`src/rtl/conv33_ctrl_pkg.sv`:
```
// Shared types for the 3x3 stencil stream controller.
package conv33_ctrl_pkg;

    typedef enum logic [1:0] {
        IDLE,
        RUN,
        DRAIN,
        FINISH
    } state_t;

    localparam int KSIZE  = 3;
    localparam int WIN_TH = KSIZE - 1;

    // Travels alongside each datapath advance to mark complete windows.
    typedef struct packed {
        logic win;
        logic last;
    } tag_t;

endpackage

```
`src/rtl/conv33_raster_counter.sv`:
```
// Raster column/row tracker for the pixel accepted next.
module conv33_raster_counter
    import conv33_ctrl_pkg::*;
#(
    parameter int IMG_W = 64,
    parameter int IMG_H = 64,
    parameter int CW    = 6
) (
    input  logic          clk,
    input  logic          reset,
    input  logic          clr,
    input  logic          inc,
    output logic [CW-1:0] col,
    output logic [CW-1:0] row,
    output logic          at_last
);

    localparam logic [CW-1:0] COL_MAX = CW'(IMG_W - 1);
    localparam logic [CW-1:0] ROW_MAX = CW'(IMG_H - 1);

    assign at_last = (col == COL_MAX) && (row == ROW_MAX);

    always_ff @(posedge clk) begin
        if (reset || clr) begin
            col <= '0;
            row <= '0;
        end else if (inc) begin
            if (col == COL_MAX) begin
                col <= '0;
                row <= (row == ROW_MAX) ? '0 : row + 1'b1;
            end else begin
                col <= col + 1'b1;
            end
        end
    end

endmodule

```
`src/rtl/conv33_stream_ctrl.sv`:
```
// 3x3 stencil sequencer: pixel handshake, datapath advance, window tagging,
// one-entry output register and end-of-frame flush.
module conv33_stream_ctrl
    import conv33_ctrl_pkg::*;
#(
    parameter int IMG_W = 64,
    parameter int IMG_H = 64,
    parameter int DW    = 16,
    parameter int LAT   = 1,
    localparam int CW   = $clog2((IMG_W > IMG_H) ? IMG_W : IMG_H)
) (
    input  logic          clk,
    input  logic          reset,
    input  logic          start,
    output logic          busy,
    output logic          done,
    input  logic          in_valid,
    output logic          in_ready,
    output logic          dp_en,
    input  logic [DW-1:0] sum_in,
    output logic          out_valid,
    input  logic          out_ready,
    output logic [DW-1:0] out_data,
    output logic          out_last,
    output logic [CW-1:0] col,
    output logic [CW-1:0] row
);

    localparam int DCW = $clog2(LAT + 1);

    state_t             state, state_nxt;
    tag_t [LAT-1:0]     tag_pipe;
    tag_t               new_tag;
    logic [DCW-1:0]     drain_cnt;
    logic               clr, at_last, accept, slot_free, tag_end, stall;

    conv33_raster_counter #(
        .IMG_W (IMG_W),
        .IMG_H (IMG_H),
        .CW    (CW)
    ) u_cnt (
        .clk     (clk),
        .reset   (reset),
        .clr     (clr),
        .inc     (accept),
        .col     (col),
        .row     (row),
        .at_last (at_last)
    );

    assign accept    = in_valid && in_ready;
    assign slot_free = !out_valid || out_ready;
    assign tag_end   = tag_pipe[LAT-1].win;
    // A finished window at the pipe end must not be pushed out of a full slot.
    assign stall     = tag_end && !slot_free;
    assign busy      = (state != IDLE);

    // DRAIN advances insert {0,0} bubbles.
    assign new_tag.win  = (state == RUN) && (col >= CW'(WIN_TH)) && (row >= CW'(WIN_TH));
    assign new_tag.last = (state == RUN) && at_last;

    always_comb begin
        state_nxt = state;
        in_ready  = 1'b0;
        dp_en     = 1'b0;
        clr       = 1'b0;
        case (state)
            IDLE: begin
                if (start) begin
                    state_nxt = RUN;
                    clr       = 1'b1;
                end
            end
            RUN: begin
                in_ready = !stall;
                dp_en    = in_valid && !stall;
                if (dp_en && at_last) state_nxt = DRAIN;
            end
            DRAIN: begin
                dp_en = !stall;
                if (dp_en && drain_cnt == DCW'(1)) state_nxt = FINISH;
            end
            FINISH: begin
                if (!out_valid) state_nxt = IDLE;
            end
            default: state_nxt = IDLE;
        endcase
    end

    always_ff @(posedge clk) begin
        if (reset) begin
            state     <= IDLE;
            drain_cnt <= '0;
            done      <= 1'b0;
        end else begin
            state <= state_nxt;
            done  <= (state == FINISH) && !out_valid;
            if (state == RUN && state_nxt == DRAIN)
                drain_cnt <= DCW'(LAT);
            else if (state == DRAIN && dp_en)
                drain_cnt <= drain_cnt - 1'b1;
        end
    end

    always_ff @(posedge clk) begin
        if (reset) begin
            tag_pipe <= '0;
        end else if (dp_en) begin
            for (int i = LAT - 1; i > 0; i--) tag_pipe[i] <= tag_pipe[i-1];
            tag_pipe[0] <= new_tag;
        end
    end

    // sum_in is the result matching the tag at the pipe end, sampled before the advance.
    always_ff @(posedge clk) begin
        if (reset) begin
            out_valid <= 1'b0;
            out_data  <= '0;
            out_last  <= 1'b0;
        end else if (dp_en && tag_end) begin
            out_valid <= 1'b1;
            out_data  <= sum_in;
            out_last  <= tag_pipe[LAT-1].last;
        end else if (out_ready) begin
            out_valid <= 1'b0;
        end
    end

endmodule

```
`config.mk`:
```
export PLATFORM = ihp-sg13g2
export DESIGN_NAME = conv33_stream_ctrl
export DESIGN_NICKNAME = d
export VERILOG_FILES = /design/src/rtl/conv33_ctrl_pkg.sv /design/src/rtl/conv33_raster_counter.sv /design/src/rtl/conv33_stream_ctrl.sv
export SDC_FILE = /design/constraint.sdc
export NUM_CORES = 1
export LEC_CHECK = 0
export ABC_AREA = 1
export BUFFER_PORTS_ARGS = -buffer_cell sg13g2_buf_4
export CAP_MARGIN = 20
export CORE_UTILIZATION = 34
export CTS_BUF_LIST = sg13g2_buf_4 sg13g2_buf_8
export DETAILED_ROUTE_END_ITERATION = 8
export MAX_ROUTING_LAYER = Metal4
export PLACE_DENSITY_LB_ADDON = 0.25
export SETUP_SLACK_MARGIN = 0.3
export SLEW_MARGIN = 30
export SYNTH_ARGS = -nofsm -noshare
export SYNTH_HDL_FRONTEND = slang
export SYNTH_SLANG_ARGS = --single-unit
```
`constraint.sdc`:
```
create_clock -name clk -period 1.15 [get_ports clk]
set_input_delay 0.1725 -clock clk [delete_from_list [all_inputs] [get_ports clk]]
set_output_delay 0.1725 -clock clk [all_outputs]
set_load 0.03 [all_outputs]
```
==> flow_summary.yaml, run 1 <==
detailed_routing:
  ant_nets: 0
  routed-wl-metal3_mm: 3.00
  drt_iter0_drc: 89
  num_vias: 1735
  drc: 0
  via_per_inst: 4.58
  dr.pass1.iters: 4
  wl_per_cell_um: 18.8
  wl_metal4_um: 152
  wl_metal2_mm: 3.99
  wl_mm: 7.14
timing:
  tightest_slew_ns: 0.167
  relSlewSlack_pct: 93.4
  slew_violations: 0
  fanout_violations: 0
  fmax_ghz: 0.893
  tns_ns: 0
  finalHoldViolCount: 0
  skew_ns: 0.00307
  whs_ns: 0.172
  setup_viol: 0
  rsz0062_at_grt: "true"
  post-route-min-period_ns: 1.12
  fin_crit_sh_pct: 97.4
layout:
  n_antenna_cell: 0
  final_layout_size_suffix_gt1_share_pct: 35.4
  syn_to_final_growth_pct: 49.7
  n_fill_cell: 614
  nets: 396
setup_path:
  critical_path.slowest_cell: "dfrbpq_1"
  critPathKind: "reg -> out"
  crit_required_ns: 0.98
  crit_path_max_fanout: 3
  end_kind: "primary output"
  path_buf_inv: 3
  cp-start-kind: "flop"
  slowest_delay_ns: 0.19
  arrival_ns: 0.95
  cp_top_family: "simple AND/OR/NAND/NOR gates"
  reg2reg_from: "state[0]"
  crit_start: "tag_end"
  crit_chain: "nand3_1, nand3_1, nand2_2, buf_8, buf_16, buf_16"
die:
  core_area_sq_mm: 0.00991
  num_rows: 26
  fp.dieW_um: 136
  dieArea_sq_mm: 0.0185
  start_util_pct: 35.1
  ioPinCount: 55
  fp.dieH_um: 136
  tap_cells: 0
hold_path:
  min_path_type: "in -> reg"
  holdCritStartpoint: "out_ready"
yosys:
  synth_top_area_share_pct: 50.8
  synth_common_cells: "nand2_1, dfrbpq_1, nand3_1, inv_1, nor2_1"
  yosysSeqAreaShare_pct: 50.8
  synth_most_common_cell: "nand2_1"
  synth_cell_type_count: 22
  ys_top_cells_by_area: "dfrbpq_1, nand2_1, nand3_1"
  syn_area_sq_mm: 0.00347
  synth_largest_area_cell: "dfrbpq_1"
  synth_area_per_cell_sq_um: 14.8
  ys_seq_elements: 36
  ys.flop_type: "dfrbpq_1"
  synthCells: 234
  ys_warn_count: 1
global_route:
  track_usage_pct: 7.57
  grt_overflow_total: 0
  grt_first_pass_wirelength_mm: 11.0
  grt_start_max_net_pins: 9
  first_global_vias: 1808
  antenna_found_initial: 0
pwr:
  p_switching_mw: 0.402
  p_total_mw: 2.50
  peakVddDrop_uv: 3560
  clock_power_share_pct: 24.5
  p_leak_nw: 322
  power_frac_comb_pct: 7.6
  swShare_pct: 16.1
  p_int_mw: 2.10
  p_per_area_mw_per_mm2: 481
  p_seq_share_pct: 67.9
placement:
  dpl.hpwl_mm: 5.21
  portBuffers: 54
  finalWeightedCongestion: 0.590
clock_tree:
  hold_buffers: 0
  clk_latency_ns: 0.23
  cts_tree: "built"
  htreeDepth: 3
  cts.sinks: 36
  clk_transition_reported_paths_ns: 0.04
  root_buffer: "buf_4"
  cts-buffers-inserted: 9
  cts_buffer_depth: 2
run:
  maxCapViolCount: 0
status:
  status: "finished, final reports clean"
==> final timing paths <==
kind	endpoint	slack, ns	depth (start not counted)
setup / recovery	dp_en	0.03	6
hold / removal	out_valid	0.17	4
setup reg to reg	out_data[13]	0.06	11
hold reg to reg	tag_pipe[0]	0.31	2
==> metal layers <==
metal   track usage (%)  vias up  share of wire [%]
Metal1                -     1011                  -
Metal2             13.8      698                 56
Metal3             8.57       26                 42
Metal4                0        0                2.1
Metal5                -        -                  0
==> worst register-to-register path, stage delays in order (launching register included) <==
cell and delay [ns]:
dfrbpq_2 0.20, inv_4 0.04, nor2_2 0.07, nand3_1 0.12, nand2_2 0.08, buf_1 0.09, buf_8 0.08, nand2_2 0.06
inv_4 0.05, buf_8 0.08, nor2_1 0.03, nor2_1 0.07
==> cell families (layout without fill, tap and decap cells) <==
family	after synthesis	count (layout)	share of synthesized area, %
flip-flops	36	36	50.8
AO/OA/AOI/OAI	15	15	3.92
AND/OR/NAND/NOR	137	137	33.5
XOR/XNOR	4	4	1.67
other	1	36	0.209
buffers and inverters	41	151	9.92
==> cells in the final DEF, fill, tap and decap left out <==
cell,synthesis,final
nand2_2,2,6
tiehi,1,36
o21ai_1,1,1
and2_2,0,1
nor2_1,29,27
dfrbpq_2,0,11
nand3_1,31,31
a21oi_1,14,12
nand2b_1,1,1
inv_4,2,2
inv_2,2,5
nor2b_2,0,2
buf_16,2,2
nor3_1,4,4
xnor2_1,4,4
dfrbpq_1,36,25
buf_2,1,7
nor2b_1,5,3
buf_1,3,31
buf_4,0,59
buf_8,1,12
nor2_2,23,25
a21oi_2,0,2
nor4_1,1,1
inv_1,30,33
nand2_1,40,36
==> power by group through the flow <==
stage	Sequential [mW]	Clock (mW)	Combinational, mW
global placement	1.72	0	0.142
finish	1.70	0.613	0.189
global route	1.70	0.699	0.207
detailed placement	1.72	0	0.143
floorplan	1.72	0	0.0850
CTS	1.70	0.643	0.171
==> stage by stage <==
stage | instances | worst slack (ns) | utilization [%] | instance area [sq um]
4_1_cts | 365 | 0.00338 | 50.2 | 4980
3_5_place_dp | 331 | 0.0395 | 46.0 | 4560
2_1_floorplan | 269 | 0.129 | - | 3760
5_1_grt | 379 | -0.0694 | 52.5 | 5200
6_report | 379 | 0.0301 | 52.5 | 5200
3_3_place_gp | 331 | 0.0653 | 46.0 | 4560
==> state kept, by name, indices dropped and copies added (netlist names) <==
register / count
u_cnt.col: 6
tag_pipe: 1
done: 1
state: 2
out_data: 16
out_last: 1
u_cnt.row: 6
drain_cnt: 1
tag_end: 1
out_valid: 1
==> layout make-up <==
class | count | area [sq um] | share of cell area [%]
Sequential cell | 36 | 1780 | 34.3
Clock inverter | 6 | 32.7 | 0.628
Timing Repair Buffer | 102 | 1390 | 26.7
Inverter | 34 | 205 | 3.94
Multi-Input combinational cell | 156 | 1400 | 26.9
Tie cell | 36 | 261 | 5.02
Clock buffer | 9 | 131 | 2.51
==> what timing repair did <==
action / 4_1_cts / 5_1_grt
setup buffers: 19 / 14
setup endpoints to repair: 38 / 42
gates resized for setup: 15 / 24
pin swaps: 10 / 7
gates cloned: 0 / 0
(Power assumes the default switching activity.)
==> run 2, diff against run 1 <==
--- a/config.mk
+++ b/config.mk
@@ -5,7 +5,7 @@
 export SDC_FILE = /design/constraint.sdc
 export NUM_CORES = 1
 export LEC_CHECK = 0
-export ABC_AREA = 1
+export ABC_AREA = 0
 export BUFFER_PORTS_ARGS = -buffer_cell sg13g2_buf_4
 export CAP_MARGIN = 20
 export CORE_UTILIZATION = 34
==> flow_summary.yaml, run 2 <==
clock_tree:
  cts_buffer_depth: 2
  clk_latency_ns: 0.23
  clk_transition_reported_paths_ns: 0.04
  cts.sinks: 36
  cts_tree: "built"
  root_buffer: "buf_4"
  htreeDepth: 3
  cts-buffers-inserted: 9
  hold_buffers: 0
die:
  dieArea_sq_mm: 0.0173
  fp.dieW_um: 132
  ioPinCount: 55
  num_rows: 25
  core_area_sq_mm: 0.00907
  start_util_pct: 34.9
  tap_cells: 0
  fp.dieH_um: 132
yosys:
  synth_top_area_share_pct: 55.7
  synth_area_per_cell_sq_um: 16.9
  synth_largest_area_cell: "dfrbpq_1"
  yosysSeqAreaShare_pct: 55.7
  ys.flop_type: "dfrbpq_1"
  ys_seq_elements: 36
  ys_top_cells_by_area: "dfrbpq_1, a21oi_1, nand2b_1"
  ys_warn_count: 1
  synth_cell_type_count: 28
  synth_common_cells: "dfrbpq_1, a21oi_1, nand2b_1, nand2_1, inv_1"
  synthCells: 187
  syn_area_sq_mm: 0.00317
  synth_most_common_cell: "dfrbpq_1"
layout:
  n_fill_cell: 510
  regMostFlops: "out_data"
  syn_to_final_growth_pct: 59.2
  final_layout_size_suffix_gt1_share_pct: 39.3
  final_cell_mix: "buf_4, tiehi, a21oi_1, dfrbpq_1, nand2b_1"
  largest_reg_flops: 16
  reg_top3: "out_data (16), u_cnt.col (6), u_cnt.row (6)"
  layout_commonest_cell: "buf_4"
  layout.area.seq_sq_mm: 0.00179
  multiInputGateArea_sq_mm: 0.00135
  nets: 347
  n_antenna_cell: 0
global_route:
  grt_overflow_total: 0
  first_global_vias: 1751
  grt_start_max_net_pins: 9
  track_usage_pct: 7.86
  antenna_found_initial: 0
  grt_first_pass_wirelength_mm: 10.7
pwr:
  swShare_pct: 15.6
  peakVddDrop_uv: 3020
  p_total_mw: 2.45
  p_per_area_mw_per_mm2: 486
  power_frac_comb_pct: 5.2
  p_leak_nw: 290
  p_int_mw: 2.07
  p_seq_share_pct: 69.4
  p_switching_mw: 0.382
  clock_power_share_pct: 25.4
detailed_routing:
  dr.pass1.iters: 4
  drc: 0
  wl_mm: 6.85
  num_vias: 1649
  wl_per_cell_um: 20.7
  via_per_inst: 4.98
  ant_nets: 0
  drt_iter0_drc: 66
setup_path:
  arrival_ns: 0.89
  slowest_delay_ns: 0.21
  worstReg2RegEnd: "out_data[2]"
  cp-start-kind: "flop"
  r2r_cells: 6
  crit_required_ns: 0.98
  reg2reg_from: "state[1]"
  critical_path.slowest_cell: "dfrbpq_1"
  critPathKind: "reg -> out"
  end_kind: "primary output"
  rrSetupSlack_ns: 0.11
  crit_path_max_fanout: 4
  crit_chain: "nand3b_1, buf_2, and2_1, buf_4"
placement:
  pre_cts_ws_ns: -0.00618
  portBuffers: 54
  dpl.hpwl_mm: 5.07
  finalWeightedCongestion: 0.621
hold_path:
  min_to: "out_data[14]"
  whs_path_depth: 3
  holdCritStartpoint: "sum_in[14]"
  min_path_type: "in -> reg"
timing:
  post-route-min-period_ns: 1.07
  slew_violations: 0
  finalHoldViolCount: 0
  rsz0062_at_grt: "true"
  tightest_slew_ns: 0.208
  skew_ns: 0.00632
  fmax_ghz: 0.938
  setup_ws_ns: 0.0835
  relSlewSlack_pct: 91.7
  setup_viol: 0
  fanout_violations: 0
  fin_crit_sh_pct: 92.7
run:
  maxCapViolCount: 0
status:
  status: "finished, final reports clean"
## run 2: cell count changes after synthesis, sizes merged, moves of 3 or more
cell,before,now
nor2,52,9
nand2b,1,21
nand3,31,5
nand3b,0,6
nand2,42,19
inv,34,11
and2,1,4
o21ai,1,7
a21oi,14,28
and4,0,4
nand4,0,6
nor3,4,1
## run 2: worst max-delay path, delay by kind of cell (launching register included)
kind                   cells  cell delay, ns
AND/OR/NAND/NOR            2            0.24
buffers and inverters      2            0.22
flip-flops                 1            0.21
## run 2: stage by stage
step / utilization [%] / cells / hold WS, ns / setup TNS (ns) / area, sq um
floorplan: - / 222 / 0.275 / 0 / 3510
global placement: 48.0 / 289 / 0.284 / 0 / 4360
detailed placement: 48.0 / 289 / 0.295 / -0.00618 / 4360
CTS: 53.0 / 325 / 0.0998 / 0 / 4810
global route: 55.6 / 331 / 0.0833 / -0.0158 / 5040
finish: 55.6 / 331 / 0.112 / 0 / 5040
## run 2: final cells by class
cell class              count  share of cell area [%]
flip-flops and latches     36                    35.5
tie cells                  36                    5.18
multi-input cells         130                    26.8
clock buffers               9                    2.59
inverters                  11                    1.22
repair buffers            102                    27.9
clock inverters             7                   0.755
## run 2: worst max-delay path by stage
| stage | to | slack [ns] | start |
|---|---|---|---|
| 2_1_floorplan | u_cnt.row[2] | 0.12 | u_cnt.col[4] |
| 3_3_place_gp | out_data[3] | 0.02 | in_valid |
| 3_5_place_dp | out_data[3] | -0.006 | in_valid |
| 4_1_cts | out_data[2] | 0.09 | state[1] |
| 5_1_grt | in_ready | -0.02 | tag_end |
| 6_report | in_ready | 0.08 | tag_end |
## run 2: kinds of logic after synthesis
| family | count (synthesis) | synth area share [%] |
|---|---|---|
| muxes | 2 | 1.15 |
| DFF | 36 | 55.7 |
| xor gates and xnor gates | 5 | 2.29 |
| buffers and inverters | 20 | 4.24 |
| other | 1 | 0.229 |
| and+or+nand+nor | 84 | 24.9 |
| AOI/OAI and AO/OA | 39 | 11.6 |
## run 2: repair_timing
item | 4_1_cts | 5_1_grt
resized for setup | 26 | 34
setup buffers | 20 | 6
setup endpoints to repair | 41 | 48
pin swaps | 23 | 12
## run 2: power groups by stage
stage	Clock (mW)	Combinational [mW]	Sequential, mW
after global placement	0	0.112	1.72
after floorplan	0	0.0487	1.72
after CTS	0.648	0.117	1.70
final	0.622	0.129	1.70
after detailed placement	0	0.112	1.72
after global routing	0.710	0.141	1.70
## run 2: routing by layer
layer / GRT usage [%] / vias to the layer above / routed length, um
Metal1: - / 917 / -
Metal2: 15.1 / 720 / 3900
Metal3: 8.32 / 12 / 2890
Metal4: 0 / 0 / 65
Metal5: - / - / 0
==> run 3, diff against run 2 <==
--- a/config.mk
+++ b/config.mk
@@ -17,4 +17,5 @@
 export SLEW_MARGIN = 30
 export SYNTH_ARGS = -nofsm -noshare
 export SYNTH_HDL_FRONTEND = slang
+export SYNTH_HIERARCHICAL = 1
 export SYNTH_SLANG_ARGS = --single-unit
==> flow_summary.yaml, run 3 <==
setup_path:
  reg2reg_from: "state[1]"
  arrival_ns: 1.27
  slowest_delay_ns: 0.20
  worstReg2RegEnd: "u_cnt/row[5]"
  path_buf_inv: 1
  rrSetupSlack_ns: -0.02
  cp-start-kind: "flop"
  critPathKind: "reg -> reg"
  crit_required_ns: 1.26
  r2r_cells: 6
  critical_path.slowest_cell: "dfrbpq_2"
  end_kind: "flop"
  crit_path_max_fanout: 8
  cp_top_family: "simple AND/OR/NAND/NOR gates"
  crit_chain: "nand3b_1, nor2b_2, nand3_1, buf_4, nor4_2, mux2_1"
layout:
  syn_to_final_growth_pct: 63.6
  largest_reg_flops: 16
  n_fill_cell: 519
  layout.area.seq_sq_mm: 0.00178
  regMostFlops: "out_data"
  layout_commonest_cell: "buf_4"
  final_cell_area_sq_mm: 0.00542
  final_layout_size_suffix_gt1_share_pct: 44.2
  final_cell_mix: "buf_4, tiehi, dfrbpq_1, buf_1, nand2b_1"
  multiInputGateArea_sq_mm: 0.00153
  n_antenna_cell: 0
  nets: 361
  reg_top3: "out_data (16), u_cnt/col (6), u_cnt/row (6)"
detailed_routing:
  wl_metal2_mm: 4.62
  wl_per_cell_um: 21.5
  dr.pass1.iters: 4
  wl_metal4_um: 97
  wl_mm: 7.41
  routed-wl-metal3_mm: 2.69
  drc: 0
  drt_iter0_drc: 67
  via_per_inst: 4.89
  ant_nets: 0
  num_vias: 1682
timing:
  tns_ns: -0.0516
  post-route-min-period_ns: 1.17
  setup_ws_ns: -0.0160
  relSlewSlack_pct: 89.9
  skew_ns: 0.00605
  fmax_ghz: 0.858
  fin_crit_sh_pct: 101
  rsz0062_at_grt: "true"
  slew_violations: 0
  finalHoldViolCount: 0
  fanout_violations: 0
  tightest_slew_ns: 0.253
  setup_viol: 5
clock_tree:
  clk_transition_reported_paths_ns: 0.04
  hold_buffers: 0
  cts_buffer_depth: 2
  cts-buffers-inserted: 9
  cts_tree: "built"
  clk_latency_ns: 0.23
  cts.sinks: 36
  htreeDepth: 3
  root_buffer: "buf_4"
yosys:
  synth_cell_type_count: 28
  synth_common_cells: "dfrbpq_1, a21oi_1, nand2b_1, nand2_1, nor2_1"
  synth_largest_area_cell: "dfrbpq_1"
  synth_most_common_cell: "dfrbpq_1"
  ys_top_cells_by_area: "dfrbpq_1, a21oi_1, nand2b_1"
  synthCells: 197
  syn_area_sq_mm: 0.00331
  yosysSeqAreaShare_pct: 53.2
  ys.flop_type: "dfrbpq_1"
  synth_top_area_share_pct: 53.2
  synth_area_per_cell_sq_um: 16.8
  ys_warn_count: 4
  ys_seq_elements: 36
pwr:
  p_per_area_mw_per_mm2: 458
  p_leak_nw: 285
  peakVddDrop_uv: 10600
hold_path:
  min_to: "out_data[15]"
  holdCritStartpoint: "sum_in[15]"
  min_path_type: "in -> reg"
  whs_path_depth: 3
run:
  maxCapViolCount: 0
die:
  ioPinCount: 55
  core_area_sq_mm: 0.00930
  dieArea_sq_mm: 0.0179
  tap_cells: 0
  fp.dieH_um: 134
  fp.dieW_um: 134
  num_rows: 25
  start_util_pct: 35.6
global_route:
  grt_start_max_net_pins: 9
  grt_first_pass_wirelength_mm: 11.2
  antenna_found_initial: 0
  first_global_vias: 1779
  grt_overflow_total: 0
  track_usage_pct: 8.01
placement:
  finalWeightedCongestion: 0.592
  place_area_sq_mm: 0.00452
  portBuffers: 54
  dpl.hpwl_mm: 5.14
status:
  status: "complete, but fails checks"
  violations: "setup timing"
-- run 3: changes by cell type after synthesis, sizes merged, moves of 3 or more --
| cell | previous run | this run |
|---|---|---|
| nor3 | 1 | 5 |
| a21oi | 28 | 23 |
| and4 | 4 | 0 |
| mux2 | 2 | 6 |
| xnor2 | 4 | 1 |
| nand2 | 19 | 22 |
| nand3b | 6 | 2 |
| nor2 | 9 | 17 |
| o21ai | 7 | 2 |
| buf | 9 | 12 |
-- run 3: repair_timing --
| action | CTS | global route |
|---|---|---|
| setup buffers | 13 | 8 |
| pin swaps | 26 | 12 |
| hold endpoints to repair | 0 | 0 |
| gates resized for setup | 49 | 42 |
| endpoints found under the setup margin | 45 | 49 |
-- run 3: logic make-up (layout without fill, tap and decap cells) --
group           after synthesis  after routing  share of synthesized area [%]
flops                        36             36                           53.2
mux                           6              6                           3.28
xor+xnor                      4              4                           1.75
other cells                   2             36                          0.438
buf+inv                      21            134                           6.35
compound gates               29             29                           8.43
simple gates                 99             99                           26.5
-- run 3: metrics by stage --
stage          power [mW]  hold WS (ns)  util [%]  worst slack [ns]  cells
3_5_place_dp         1.85         0.293      48.6           0.00168    308
2_1_floorplan        1.78         0.274         -           -0.0183    231
5_1_grt              2.57        0.0839      58.3           -0.0878    344
4_1_cts              2.47         0.106      54.2            0.0643    336
3_3_place_gp         1.85         0.286      48.6           0.00547    308
6_report             2.48         0.113      58.3           -0.0160    344
-- run 3: area by class of cell --
cell class	count	share of cell area [%]
Multi-Input combinational cell	138	28.2
Timing Repair Buffer	110	30.2
Clock inverter	6	0.602
Sequential cell	36	32.9
Inverter	9	0.903
Clock buffer	9	2.41
Tie cell	36	4.82
-- run 3: how the worst max path moves through the flow --
stage                   start      endpoint  slack, ns  cells after the start
finish               state[1]  u_cnt/row[5]      -0.02                      6
global route         state[1]  u_cnt/row[2]      -0.09                      6
CTS                  state[1]  u_cnt/row[5]       0.06                      6
detailed placement   in_valid   out_data[6]      0.002                      7
global placement     in_valid  out_data[15]      0.005                      7
floorplan           out_valid  u_cnt/row[4]      -0.02                      7
-- run 3: worst reg2reg max path: stages, from the launching register on --
cell,delay (ns)
dfrbpq_2,0.20
nand3b_1,0.20
nor2b_2,0.10
nand3_1,0.12
buf_4,0.13
nor4_2,0.11
mux2_1,0.19
-- run 3: report_power, final --
| group | switching [mW] | internal (mW) |
|---|---|---|
| Combinational | 0.0822 | 0.0915 |
| Clock | 0.307 | 0.302 |
| Sequential | 0.00211 | 1.70 |
-- run 3: routing by layer --
metal   vias to the layer above  part of all wire [%]  track usage (%)
Metal5                        -                     0                -
Metal4                        0                   1.3                0
Metal3                       31                    36             8.03
Metal2                      713                    62             16.0
Metal1                      938                     -                -
